$ cat src/rtl/mem_pkg.sv
// rtl/mem_pkg.sv - opcode/funct3 encodings, FSM states and lane helpers for mem_access
package mem_pkg;

    localparam logic [6:0] OP_LOAD  = 7'b0000011;
    localparam logic [6:0] OP_STORE = 7'b0100011;

    localparam logic [2:0] F3_B  = 3'b000;
    localparam logic [2:0] F3_H  = 3'b001;
    localparam logic [2:0] F3_W  = 3'b010;
    localparam logic [2:0] F3_BU = 3'b100;
    localparam logic [2:0] F3_HU = 3'b101;

    typedef enum logic [1:0] {
        IDLE = 2'd0,
        REQ  = 2'd1,
        WAIT = 2'd2,
        DONE = 2'd3
    } mem_state_e;

    // funct3[1:0] encodes access size for both loads and stores
    function automatic logic [3:0] lane_be(input logic [2:0] f3, input logic [1:0] off);
        case (f3[1:0])
            2'b00:   return 4'b0001 << off;
            2'b01:   return 4'b0011 << off;
            default: return 4'b1111;
        endcase
    endfunction

    function automatic logic access_misaligned(input logic [2:0] f3, input logic [1:0] a);
        return ((f3[1:0] == 2'b01) && a[0]) || ((f3[1:0] == 2'b10) && (a != 2'b00));
    endfunction

endpackage

$ cat src/rtl/load_extend.sv
// rtl/load_extend.sv - lane select and sign/zero extension of a load word
module load_extend
    import mem_pkg::*;
#(
    parameter int DWIDTH = 32
) (
    input  logic [DWIDTH-1:0] rdata_i,
    input  logic [1:0]        offset_i,
    input  logic [2:0]        funct3_i,
    output logic [DWIDTH-1:0] data_o
);

    logic [DWIDTH-1:0] shifted;

    always_comb begin
        shifted = rdata_i >> {offset_i, 3'b000};
        case (funct3_i)
            F3_B:    data_o = {{(DWIDTH-8){shifted[7]}}, shifted[7:0]};
            F3_H:    data_o = {{(DWIDTH-16){shifted[15]}}, shifted[15:0]};
            F3_W:    data_o = shifted;
            F3_BU:   data_o = {{(DWIDTH-8){1'b0}}, shifted[7:0]};
            F3_HU:   data_o = {{(DWIDTH-16){1'b0}}, shifted[15:0]};
            default: data_o = '0;
        endcase
    end

endmodule

$ cat src/rtl/mem_access.sv
// rtl/mem_access.sv - load/store memory stage over a req/gnt/rvalid port
// MEM_MISALIGN_TRAP_EN: misaligned accesses error out instead of being force-aligned.
module mem_access
    import mem_pkg::*;
#(
    parameter int DWIDTH = 32,
    parameter int AWIDTH = 32
) (
    input  logic              clk_i,
    input  logic              rst_ni,
    input  logic              valid_i,
    output logic              ready_o,
    input  logic [6:0]        opcode_i,
    input  logic [2:0]        funct3_i,
    input  logic [DWIDTH-1:0] res_i,
    input  logic [DWIDTH-1:0] rs2_i,
    input  logic [4:0]        rd_i,
    input  logic [AWIDTH-1:0] pc_i,
    output logic              valid_o,
    output logic [DWIDTH-1:0] data_o,
    output logic [4:0]        rd_o,
    output logic [AWIDTH-1:0] pc_o,
    output logic              err_o,
    output logic              mem_req_o,
    output logic              mem_we_o,
    output logic [AWIDTH-1:0] mem_addr_o,
    output logic [3:0]        mem_be_o,
    output logic [DWIDTH-1:0] mem_wdata_o,
    input  logic              mem_gnt_i,
    input  logic              mem_rvalid_i,
    input  logic [DWIDTH-1:0] mem_rdata_i
);

    mem_state_e        state_q, state_d;
    logic              we_q, we_d;
    logic [2:0]        f3_q, f3_d;
    logic [AWIDTH-1:0] addr_q, addr_d;
    logic [DWIDTH-1:0] rs2_q, rs2_d;
    logic [4:0]        rd_q, rd_d;
    logic [AWIDTH-1:0] pc_q, pc_d;
    logic [DWIDTH-1:0] data_q, data_d;
    logic              err_q, err_d;
    logic [4:0]        rd_out_q, rd_out_d;
    logic [AWIDTH-1:0] pc_out_q, pc_out_d;

    logic              is_load, is_store, f3_legal, misalign_trap, in_req;
    logic [AWIDTH-1:0] addr_aligned;
    logic [DWIDTH-1:0] ext_data, store_wdata;

    load_extend #(.DWIDTH(DWIDTH)) u_load_extend (
        .rdata_i  (mem_rdata_i),
        .offset_i (addr_q[1:0]),
        .funct3_i (f3_q),
        .data_o   (ext_data)
    );

    always_comb begin
        is_load  = (opcode_i == OP_LOAD);
        is_store = (opcode_i == OP_STORE);
        f3_legal = is_load ? (funct3_i inside {F3_B, F3_H, F3_W, F3_BU, F3_HU})
                           : (funct3_i inside {F3_B, F3_H, F3_W});
        addr_aligned = res_i[AWIDTH-1:0];
        if (funct3_i[1:0] == 2'b01) begin
            addr_aligned[0] = 1'b0;
        end else if (funct3_i[1:0] == 2'b10) begin
            addr_aligned[1:0] = 2'b00;
        end
`ifdef MEM_MISALIGN_TRAP_EN
        misalign_trap = access_misaligned(funct3_i, res_i[1:0]);
`else
        misalign_trap = 1'b0;
`endif
    end

    always_comb begin
        state_d  = state_q;
        we_d     = we_q;
        f3_d     = f3_q;
        addr_d   = addr_q;
        rs2_d    = rs2_q;
        rd_d     = rd_q;
        pc_d     = pc_q;
        data_d   = data_q;
        err_d    = err_q;
        rd_out_d = rd_out_q;
        pc_out_d = pc_out_q;
        case (state_q)
            IDLE: begin
                if (valid_i) begin
                    we_d   = is_store;
                    f3_d   = funct3_i;
                    addr_d = addr_aligned;
                    rs2_d  = rs2_i;
                    rd_d   = rd_i;
                    pc_d   = pc_i;
                    if (!(is_load || is_store)) begin
                        state_d  = DONE;
                        data_d   = res_i;
                        err_d    = 1'b0;
                        rd_out_d = rd_i;
                        pc_out_d = pc_i;
                    end else if (!f3_legal || misalign_trap) begin
                        state_d  = DONE;
                        data_d   = '0;
                        err_d    = 1'b1;
                        rd_out_d = rd_i;
                        pc_out_d = pc_i;
                    end else begin
                        state_d = REQ;
                    end
                end
            end
            REQ: begin
                if (mem_gnt_i) begin
                    if (we_q) begin
                        state_d  = DONE;
                        data_d   = '0;
                        err_d    = 1'b0;
                        rd_out_d = rd_q;
                        pc_out_d = pc_q;
                    end else begin
                        state_d = WAIT;
                    end
                end
            end
            WAIT: begin
                if (mem_rvalid_i) begin
                    state_d  = DONE;
                    data_d   = ext_data;
                    err_d    = 1'b0;
                    rd_out_d = rd_q;
                    pc_out_d = pc_q;
                end
            end
            DONE:    state_d = IDLE;
            default: state_d = IDLE;
        endcase
    end

    always_ff @(posedge clk_i or negedge rst_ni) begin
        if (!rst_ni) begin
            state_q  <= IDLE;
            we_q     <= 1'b0;
            f3_q     <= '0;
            addr_q   <= '0;
            rs2_q    <= '0;
            rd_q     <= '0;
            pc_q     <= '0;
            data_q   <= '0;
            err_q    <= 1'b0;
            rd_out_q <= '0;
            pc_out_q <= '0;
        end else begin
            state_q  <= state_d;
            we_q     <= we_d;
            f3_q     <= f3_d;
            addr_q   <= addr_d;
            rs2_q    <= rs2_d;
            rd_q     <= rd_d;
            pc_q     <= pc_d;
            data_q   <= data_d;
            err_q    <= err_d;
            rd_out_q <= rd_out_d;
            pc_out_q <= pc_out_d;
        end
    end

    always_comb begin
        case (f3_q[1:0])
            2'b00:   store_wdata = {4{rs2_q[7:0]}};
            2'b01:   store_wdata = {2{rs2_q[15:0]}};
            default: store_wdata = rs2_q;
        endcase
    end

    // Port fields are only driven while a request is open so reset zeroes them at once
    assign in_req      = (state_q == REQ);
    assign mem_req_o   = in_req;
    assign mem_we_o    = in_req & we_q;
    assign mem_addr_o  = in_req ? {addr_q[AWIDTH-1:2], 2'b00} : '0;
    assign mem_be_o    = in_req ? lane_be(f3_q, addr_q[1:0]) : 4'b0000;
    assign mem_wdata_o = in_req ? store_wdata : '0;

    assign ready_o = (state_q == IDLE);
    assign valid_o = (state_q == DONE);
    assign data_o  = data_q;
    assign err_o   = err_q;
    assign rd_o    = rd_out_q;
    assign pc_o    = pc_out_q;

endmodule

$ cat config.mk
export PLATFORM = ihp-sg13g2
export DESIGN_NAME = mem_access
export DESIGN_NICKNAME = d
export VERILOG_FILES = /design/src/rtl/mem_pkg.sv /design/src/rtl/load_extend.sv /design/src/rtl/mem_access.sv
export SDC_FILE = /design/constraint.sdc
export NUM_CORES = 1
export LEC_CHECK = 0
export BUFFER_PORTS_ARGS = -buffer_cell sg13g2_buf_1
export CAP_MARGIN = 0
export CORE_MARGIN = 20
export CORE_UTILIZATION = 37
export DETAILED_ROUTE_END_ITERATION = 10
export HOLD_SLACK_MARGIN = 0.05
export PLACE_DENSITY = 0.61
export SLEW_MARGIN = 20
export SYNTH_ARGS = -nofsm -noshare
export SYNTH_HDL_FRONTEND = slang
export SYNTH_SLANG_ARGS = --single-unit
$ cat constraint.sdc
create_clock -name clk_i -period 1.55 [get_ports clk_i]
set_input_delay 0.0775 -clock clk_i [delete_from_list [all_inputs] [get_ports clk_i]]
set_output_delay 0.0775 -clock clk_i [all_outputs]
set_load 0.02 [all_outputs]
==> impl_metrics.ini, run 1 <==
[outcome]
outcome = complete, but fails checks
violations = fanout limit

[floorplanning]
die_area_mm2 = 0.06231
core_mm2 = 0.04272
die_y_um = 249.6
start_util = 0.3806
die_w_um = 249.6
num_rows = 54
ios = 290
taps = 0

[route]
ant_nets = 0
wl_per_cell_um = 32.45
wl_metal2_mm = 21.46
vias_per_cell = 5.707
route.detailed.drc = 0
wl_mm = 42.87
drtIter0Drc = 335
route.metal4.wl_um = 622
highest-signal-layer = Metal5
wl_metal3_mm = 20.79
drtPass1Iterations = 4
dr_total_vias = 7539

[power]
leakage_nw = 1462
swShare = 0.2784
p_int_mw = 16.45
power.density_mw_per_mm2 = 1022
clock_power_share = 0.202
power_frac_seq = 0.450
ir_drop_uv = 11240
power_frac_comb = 0.348
p_total_mw = 22.79
power.net_switching_mw = 6.345

[timing]
rsz0062_at_grt = false
fmax_mhz = 700.0
tns_ns = 0
tightest_slew_ns = 0.4121
hold_viol = 0
slew_headroom = 0.8356
finalCriticalPeriod_ns = 1.429
setup_viol = 0
fin_ws_ns = 0.1214
fin_crit_sh = 0.9216
drv_fanout = 1
finClkSkew_ns = 0.01426
maxSlewViolCount = 0

[global_routing]
antenna_found_initial = 0
grt_pass1_vias = 8285
gr-total-overflow = 0
grt_first_pass_wirelength_mm = 63.00
grt_max_degree = 17
grt_usage = 0.09015

[yosys]
synth_area_mm2 = 0.01626
synthDistinctLibCells = 29
syn_area_per_cell_um2 = 20.53
yosysTopAreaCell = dfrbpq_1
netlist_top_cells_area = dfrbpq_1 (53%), mux2_1 (25%), nand2_1 (3.6%), a21oi_1 (3.3%), and2_1 (2.9%)
synth_top_area_share = 0.5333
synth-seq-cells = 177
syn_inst = 792
yosysWarningCount = 1
synth_seq_area_share = 0.5333

[min_path]
hold_path_class = input pin to flip-flop
holdPathStages = 3
min_to = data_o[26]
hp-start = mem_rdata_i[26]

[final_layout]
areaGrowthSynthToFinish_pct = 37.16
nets = 1456
final_cell_mix = buf_1 (363), mux2_1 (226), dfrbpq_1 (177)
antennaDiodeCount = 0
num-fill-cells = 2307
layout_commonest_cell = buf_1
utilization = 0.5220
drive_gt1_frac = 0.07949

[critical_path]
cp-start-kind = flip-flop
worstPathArrival_ns = 1.35
r2r_slack_ns = 0.16
r2r_end = pc_o[16]
cp_max_fo = 8
crit_type = flip-flop to output port
cp.required_ns = 1.47
endpoint_kind = output port
reg2reg_from = state_q[0]
r2r_cells = 5

[placement]
detailedPlace.worstSlack_ns = 0.1583
post-dp-hpwl_mm = 33.41
globalplace.congestion = 0.5926
port_buffers = 287

[clock_tree]
path_clk_slew_ns = 0.03
clockBufferDepth = 3
cts_made_buffers = 49
cts_tree = built
clock_latency_ns = 0.38
cts_max_level = 5
clock-sinks = 177
cts-root-buf = buf_8

[run]
drv_cap = 0
==> Yosys cell counts <==
cell type,count
mux2_1,226
dfrbpq_1,177
nand2_1,80
a21oi_1,59
and2_1,52
o21ai_1,39
buf_1,31
inv_1,23
nor2_1,18
a22oi_1,17
buf_2,17
nor2b_1,11
buf_4,10
a21o_1,9
buf_8,3
nand2b_1,3
nand3_1,3
a21oi_2,2
xor2_1,2
and3_1,1
and4_1,1
buf_16,1
inv_2,1
mux4_1,1
nor2_2,1
nor3_2,1
nor4_2,1
or2_1,1
tielo,1
==> worst max-delay path by stage <==
| stage | startpoint | end | slack (ns) | cells past startpoint |
|---|---|---|---|---|
| 6_report | addr_q[1] | mem_be_o[2] | 0.12 | 6 |
| 5_1_grt | addr_q[1] | mem_be_o[2] | 0.001 | 6 |
| 4_1_cts | state_q[0] | mem_wdata_o[18] | 0.02 | 6 |
| 3_5_place_dp | state_q[0] | pc_o[16] | 0.16 | 5 |
| 3_3_place_gp | state_q[0] | pc_o[11] | 0.20 | 5 |
| 2_1_floorplan | addr_q[0] | data_o[21] | 0.39 | 8 |
==> metal layers <==
layer / vias to the layer above / global-route usage
Metal1: 3924 / -
Metal5: - / 0
Metal3: 103 / 0.1554
Metal2: 3510 / 0.2095
Metal4: 2 / 0.001056
==> area by class of cell <==
class	count	area, µm²	share of cell area
Sequential cell	177	8671	0.3888
Multi-Input combinational cell	528	6820	0.3058
Timing Repair Buffer	526	5077	0.2276
Clock buffer	49	1504	0.06745
Inverter	24	132.5	0.005939
Clock inverter	15	81.65	0.003661
Tie cell	2	14.52	0.0006509
==> sequential cells by signal (all words and copies together) (netlist names) <==
name / count
rd_o: 5
we_q: 1
pc_o: 32
data_o: 32
err_o: 1
f3_q: 3
pc_q: 32
addr_q: 32
rd_q: 5
state_q: 2
rs2_q: 32
==> metrics by stage <==
step / cells / instance area, µm² / hold WS, ns
after CTS: 1321 / 22260 / 0.05008
after detailed placement: 1139 / 18740 / 0.2634
after floorplan: 793 / 16270 / 0.1601
after global routing: 1321 / 22300 / 0.05860
after global placement: 1139 / 18740 / 0.2606
final: 1321 / 22300 / 0.04832
==> worst max-delay path, cell delays in order, from the launching register on <==
cell      delay (ns)
dfrbpq_1        0.26
buf_1           0.14
inv_2           0.07
nor2_2          0.16
nor2_1          0.09
a21oi_1         0.09
buf_1           0.17
==> power groups by stage <==
stage,sequential (mW),clock (mW),combinational (mW)
CTS,10.3,4.66,7.95
finish,10.2,4.60,7.94
detailed placement,10.3,0,7.69
global route,10.4,4.89,8.68
global placement,10.3,0,7.64
floorplan,10.4,0,5.30
==> cells by family (layout without fill, tap and decap cells) <==
kind of cell / after synthesis / count (layout) / synth area share
mux: 227 / 227 / 0.2546
flops: 177 / 177 / 0.5333
simple gates: 173 / 173 / 0.08749
compound gates: 126 / 126 / 0.07484
buf+inv: 86 / 614 / 0.04754
xor+xnor: 2 / 2 / 0.001786
other cells: 1 / 2 / 0.0004464
==> what timing repair did <==
item,in CTS,in global routing
hold endpoints to repair,172,0
endpoints found under the setup margin,42,46
setup buffers,2,0
gates resized for setup,9,16
hold buffers,116,0
Power figures use the tool's default switching activity.
==> run 2: changes to the inputs <==
--- a/config.mk
+++ b/config.mk
@@ -11,8 +11,9 @@
 export CORE_UTILIZATION = 37
 export DETAILED_ROUTE_END_ITERATION = 10
 export HOLD_SLACK_MARGIN = 0.05
-export PLACE_DENSITY = 0.61
+export PLACE_DENSITY = 0.6
 export SLEW_MARGIN = 20
 export SYNTH_ARGS = -nofsm -noshare
 export SYNTH_HDL_FRONTEND = slang
+export SYNTH_HIERARCHICAL = 1
 export SYNTH_SLANG_ARGS = --single-unit
==> run 2 against run 1 <==
Against the previous run:
- the flow still finishes with violations (fanout limit)
- worst hold slack gained 0.035 ns
- register-to-register slack worse by 0.04 ns
- total power grew 0.94%
- clock power barely moved
- non-clock buffer count rose by 7
- routed wire length grew 0.72%
- sequential share of layout area is 0.64 points lower
- fmax is 1.4% lower
- combinational power up 3.7%
- synthesized area is 3.6% higher
- die area increased by 3.0%
- largest cell class unchanged
- highest routed layer unchanged
==> impl_metrics.ini, run 2 <==
[run]
drv_cap = 0

[critical_path]
crit_type = flip-flop to output port
cp_max_fo = 7
worstPathArrival_ns = 1.37
critPathLaunch = state_q[1]
endpoint_kind = output port
cp.required_ns = 1.47
reg2reg_from = addr_q[0]
cp-start-kind = flip-flop

[floorplanning]
die_y_um = 253.4
num_rows = 55
start_util = 0.3801
die_area_mm2 = 0.06419
die_w_um = 253.4
ios = 290
taps = 0
core_mm2 = 0.04431

[final_layout]
drive_gt1_frac = 0.08530
layout_commonest_cell = buf_1
utilization = 0.5120
antennaDiodeCount = 0
nets = 1530
areaGrowthSynthToFinish_pct = 34.69
final_cell_mix = buf_1 (370), mux2_1 (212), dfrbpq_1 (175)

[power]
power_frac_seq = 0.443
leakage_nw = 1535
power_frac_comb = 0.358
swShare = 0.2801
ir_drop_uv = 21660
clock_power_share = 0.200
p_total_mw = 23.01
power.net_switching_mw = 6.443
p_int_mw = 16.56
power.density_mw_per_mm2 = 1014

[route]
vias_per_cell = 5.669
wl_per_cell_um = 30.95
wl_metal2_mm = 22.64
drtPass1Iterations = 4
route.metal4.wl_um = 912
wl_mm = 43.18
dr_total_vias = 7908
route.detailed.drc = 0
drtIter0Drc = 355
wl_metal3_mm = 19.62
ant_nets = 0

[clock_tree]
cts_tree = built
clock-sinks = 177
cts_max_level = 5
clockBufferDepth = 3
path_clk_slew_ns = 0.03
cts_made_buffers = 49
clock_latency_ns = 0.37
cts-root-buf = buf_8

[placement]
globalplace.congestion = 0.5854
post-dp-hpwl_mm = 34.24
port_buffers = 287
detailedPlace.worstSlack_ns = 0.01546

[global_routing]
grt_pass1_vias = 8483
antenna_found_initial = 0
grt_max_degree = 17
grt_first_pass_wirelength_mm = 63.58
grt_usage = 0.08702
gr-total-overflow = 0

[timing]
tns_ns = 0
tightest_slew_ns = 0.3702
slew_headroom = 0.8524
setup_viol = 0
finClkSkew_ns = 0.006249
fin_crit_sh = 0.9350
drv_fanout = 1
finalCriticalPeriod_ns = 1.449
maxSlewViolCount = 0
hold_viol = 0
fmax_mhz = 690.0
fin_ws_ns = 0.1008

[yosys]
synth-seq-cells = 177
post-synth-top-count-cell = mux2_1
synthDistinctLibCells = 34
yosysTopAreaCell = dfrbpq_1
synth_seq_area_share = 0.5148
synth_top_area_share = 0.5148
yosysWarningCount = 4
syn_area_per_cell_um2 = 19.61
netlist_top_cells_area = dfrbpq_1 (51%), mux2_1 (23%), nand2_1 (6.7%), o21ai_1 (4.3%), buf_16 (2.4%)
yosys_most_used_dff = dfrbpq_1
synth_common_cells = mux2_1 (212), dfrbpq_1 (177), nand2_1 (155)
synth_area_mm2 = 0.01684
syn_inst = 859

[min_path]
hold_path_class = input pin to flip-flop
hp-start = opcode_i[3]

[outcome]
violations = fanout limit
outcome = complete, but fails checks
-- run 2: cell count changes after synthesis, sizes merged, moves of 10 or more --
cell	previous run	this run
inv	24	43
nand2	80	165
o21ai	39	79
mux2	226	212
nor2	19	4
and2	52	42
a21oi	61	32
-- run 2: power by group through the flow --
stage | combinational (mW) | sequential [mW] | clock, mW
floorplan | 5.75 | 10.4 | 0
global placement | 7.90 | 10.2 | 0
detailed placement | 7.98 | 10.2 | 0
CTS | 8.24 | 10.2 | 4.66
global route | 8.96 | 10.4 | 4.87
finish | 8.23 | 10.2 | 4.59
-- run 2: per-stage QoR --
step                std cells  hold slack, ns  area [µm²]
global route             1395         0.09166       22690
CTS                      1392         0.07419       22630
floorplan                 860          0.1745       16850
global placement         1215          0.2696       19170
detailed placement       1215          0.2698       19170
finish                   1395         0.08317       22690
-- run 2: cell families after synthesis --
family,Yosys count,synth area share
AO/OA/AOI/OAI,130,0.07246
AND/OR/NAND/NOR,232,0.1125
XOR/XNOR,2,0.001724
buffers and inverters,105,0.06970
other,1,0.0004309
flip-flops,177,0.5148
multiplexers,212,0.2284
-- run 2: cell type report --
class / instances / area [µm²]
Multi-Input combinational cell: 576 / 6995
Timing Repair Buffer: 533 / 5169
Inverter: 43 / 246.8
Clock buffer: 49 / 1504
Fill cell: 2439 / 21620
Sequential cell: 177 / 8675
Tie cell: 2 / 14.52
Clock inverter: 15 / 81.65
-- run 2: worst paths after layout --
check / endpoint / slack (ns) / depth (start not counted)
max in group asynchronous: rs2_q[25] / 0.86 / 4
worst min-delay path: err_o / 0.08 / 4
worst min register to register: addr_q[23] / 0.28 / 2
min in group asynchronous: addr_q[10] / 0.16 / 1
worst max-delay path: mem_wdata_o[17] / 0.10 / 6
worst max register to register: data_o[14] / 0.12 / 9
-- run 2: per-layer routing --
| metal | global-route usage | share of wire |
|---|---|---|
| Metal2 | 0.2111 | 0.52 |
| Metal3 | 0.1428 | 0.45 |
| Metal4 | 0.001344 | 0.021 |
| Metal5 | 0 | 0.000046 |
-- run 2: repair_timing --
item	4_1_cts	5_1_grt
pin swaps	0	2
endpoints found under the setup margin	48	88
hold endpoints to repair	173	0
resized for setup	12	13
hold buffers	113	0
setup buffers	0	3
-- run 2: critical path, cell delays in order (launching register included) --
cell	delay [ns]
dfrbpq_1	0.23
nand2b_2	0.18
buf_4	0.13
buf_2	0.11
buf_2	0.12
a21oi_1	0.09
buf_1	0.14
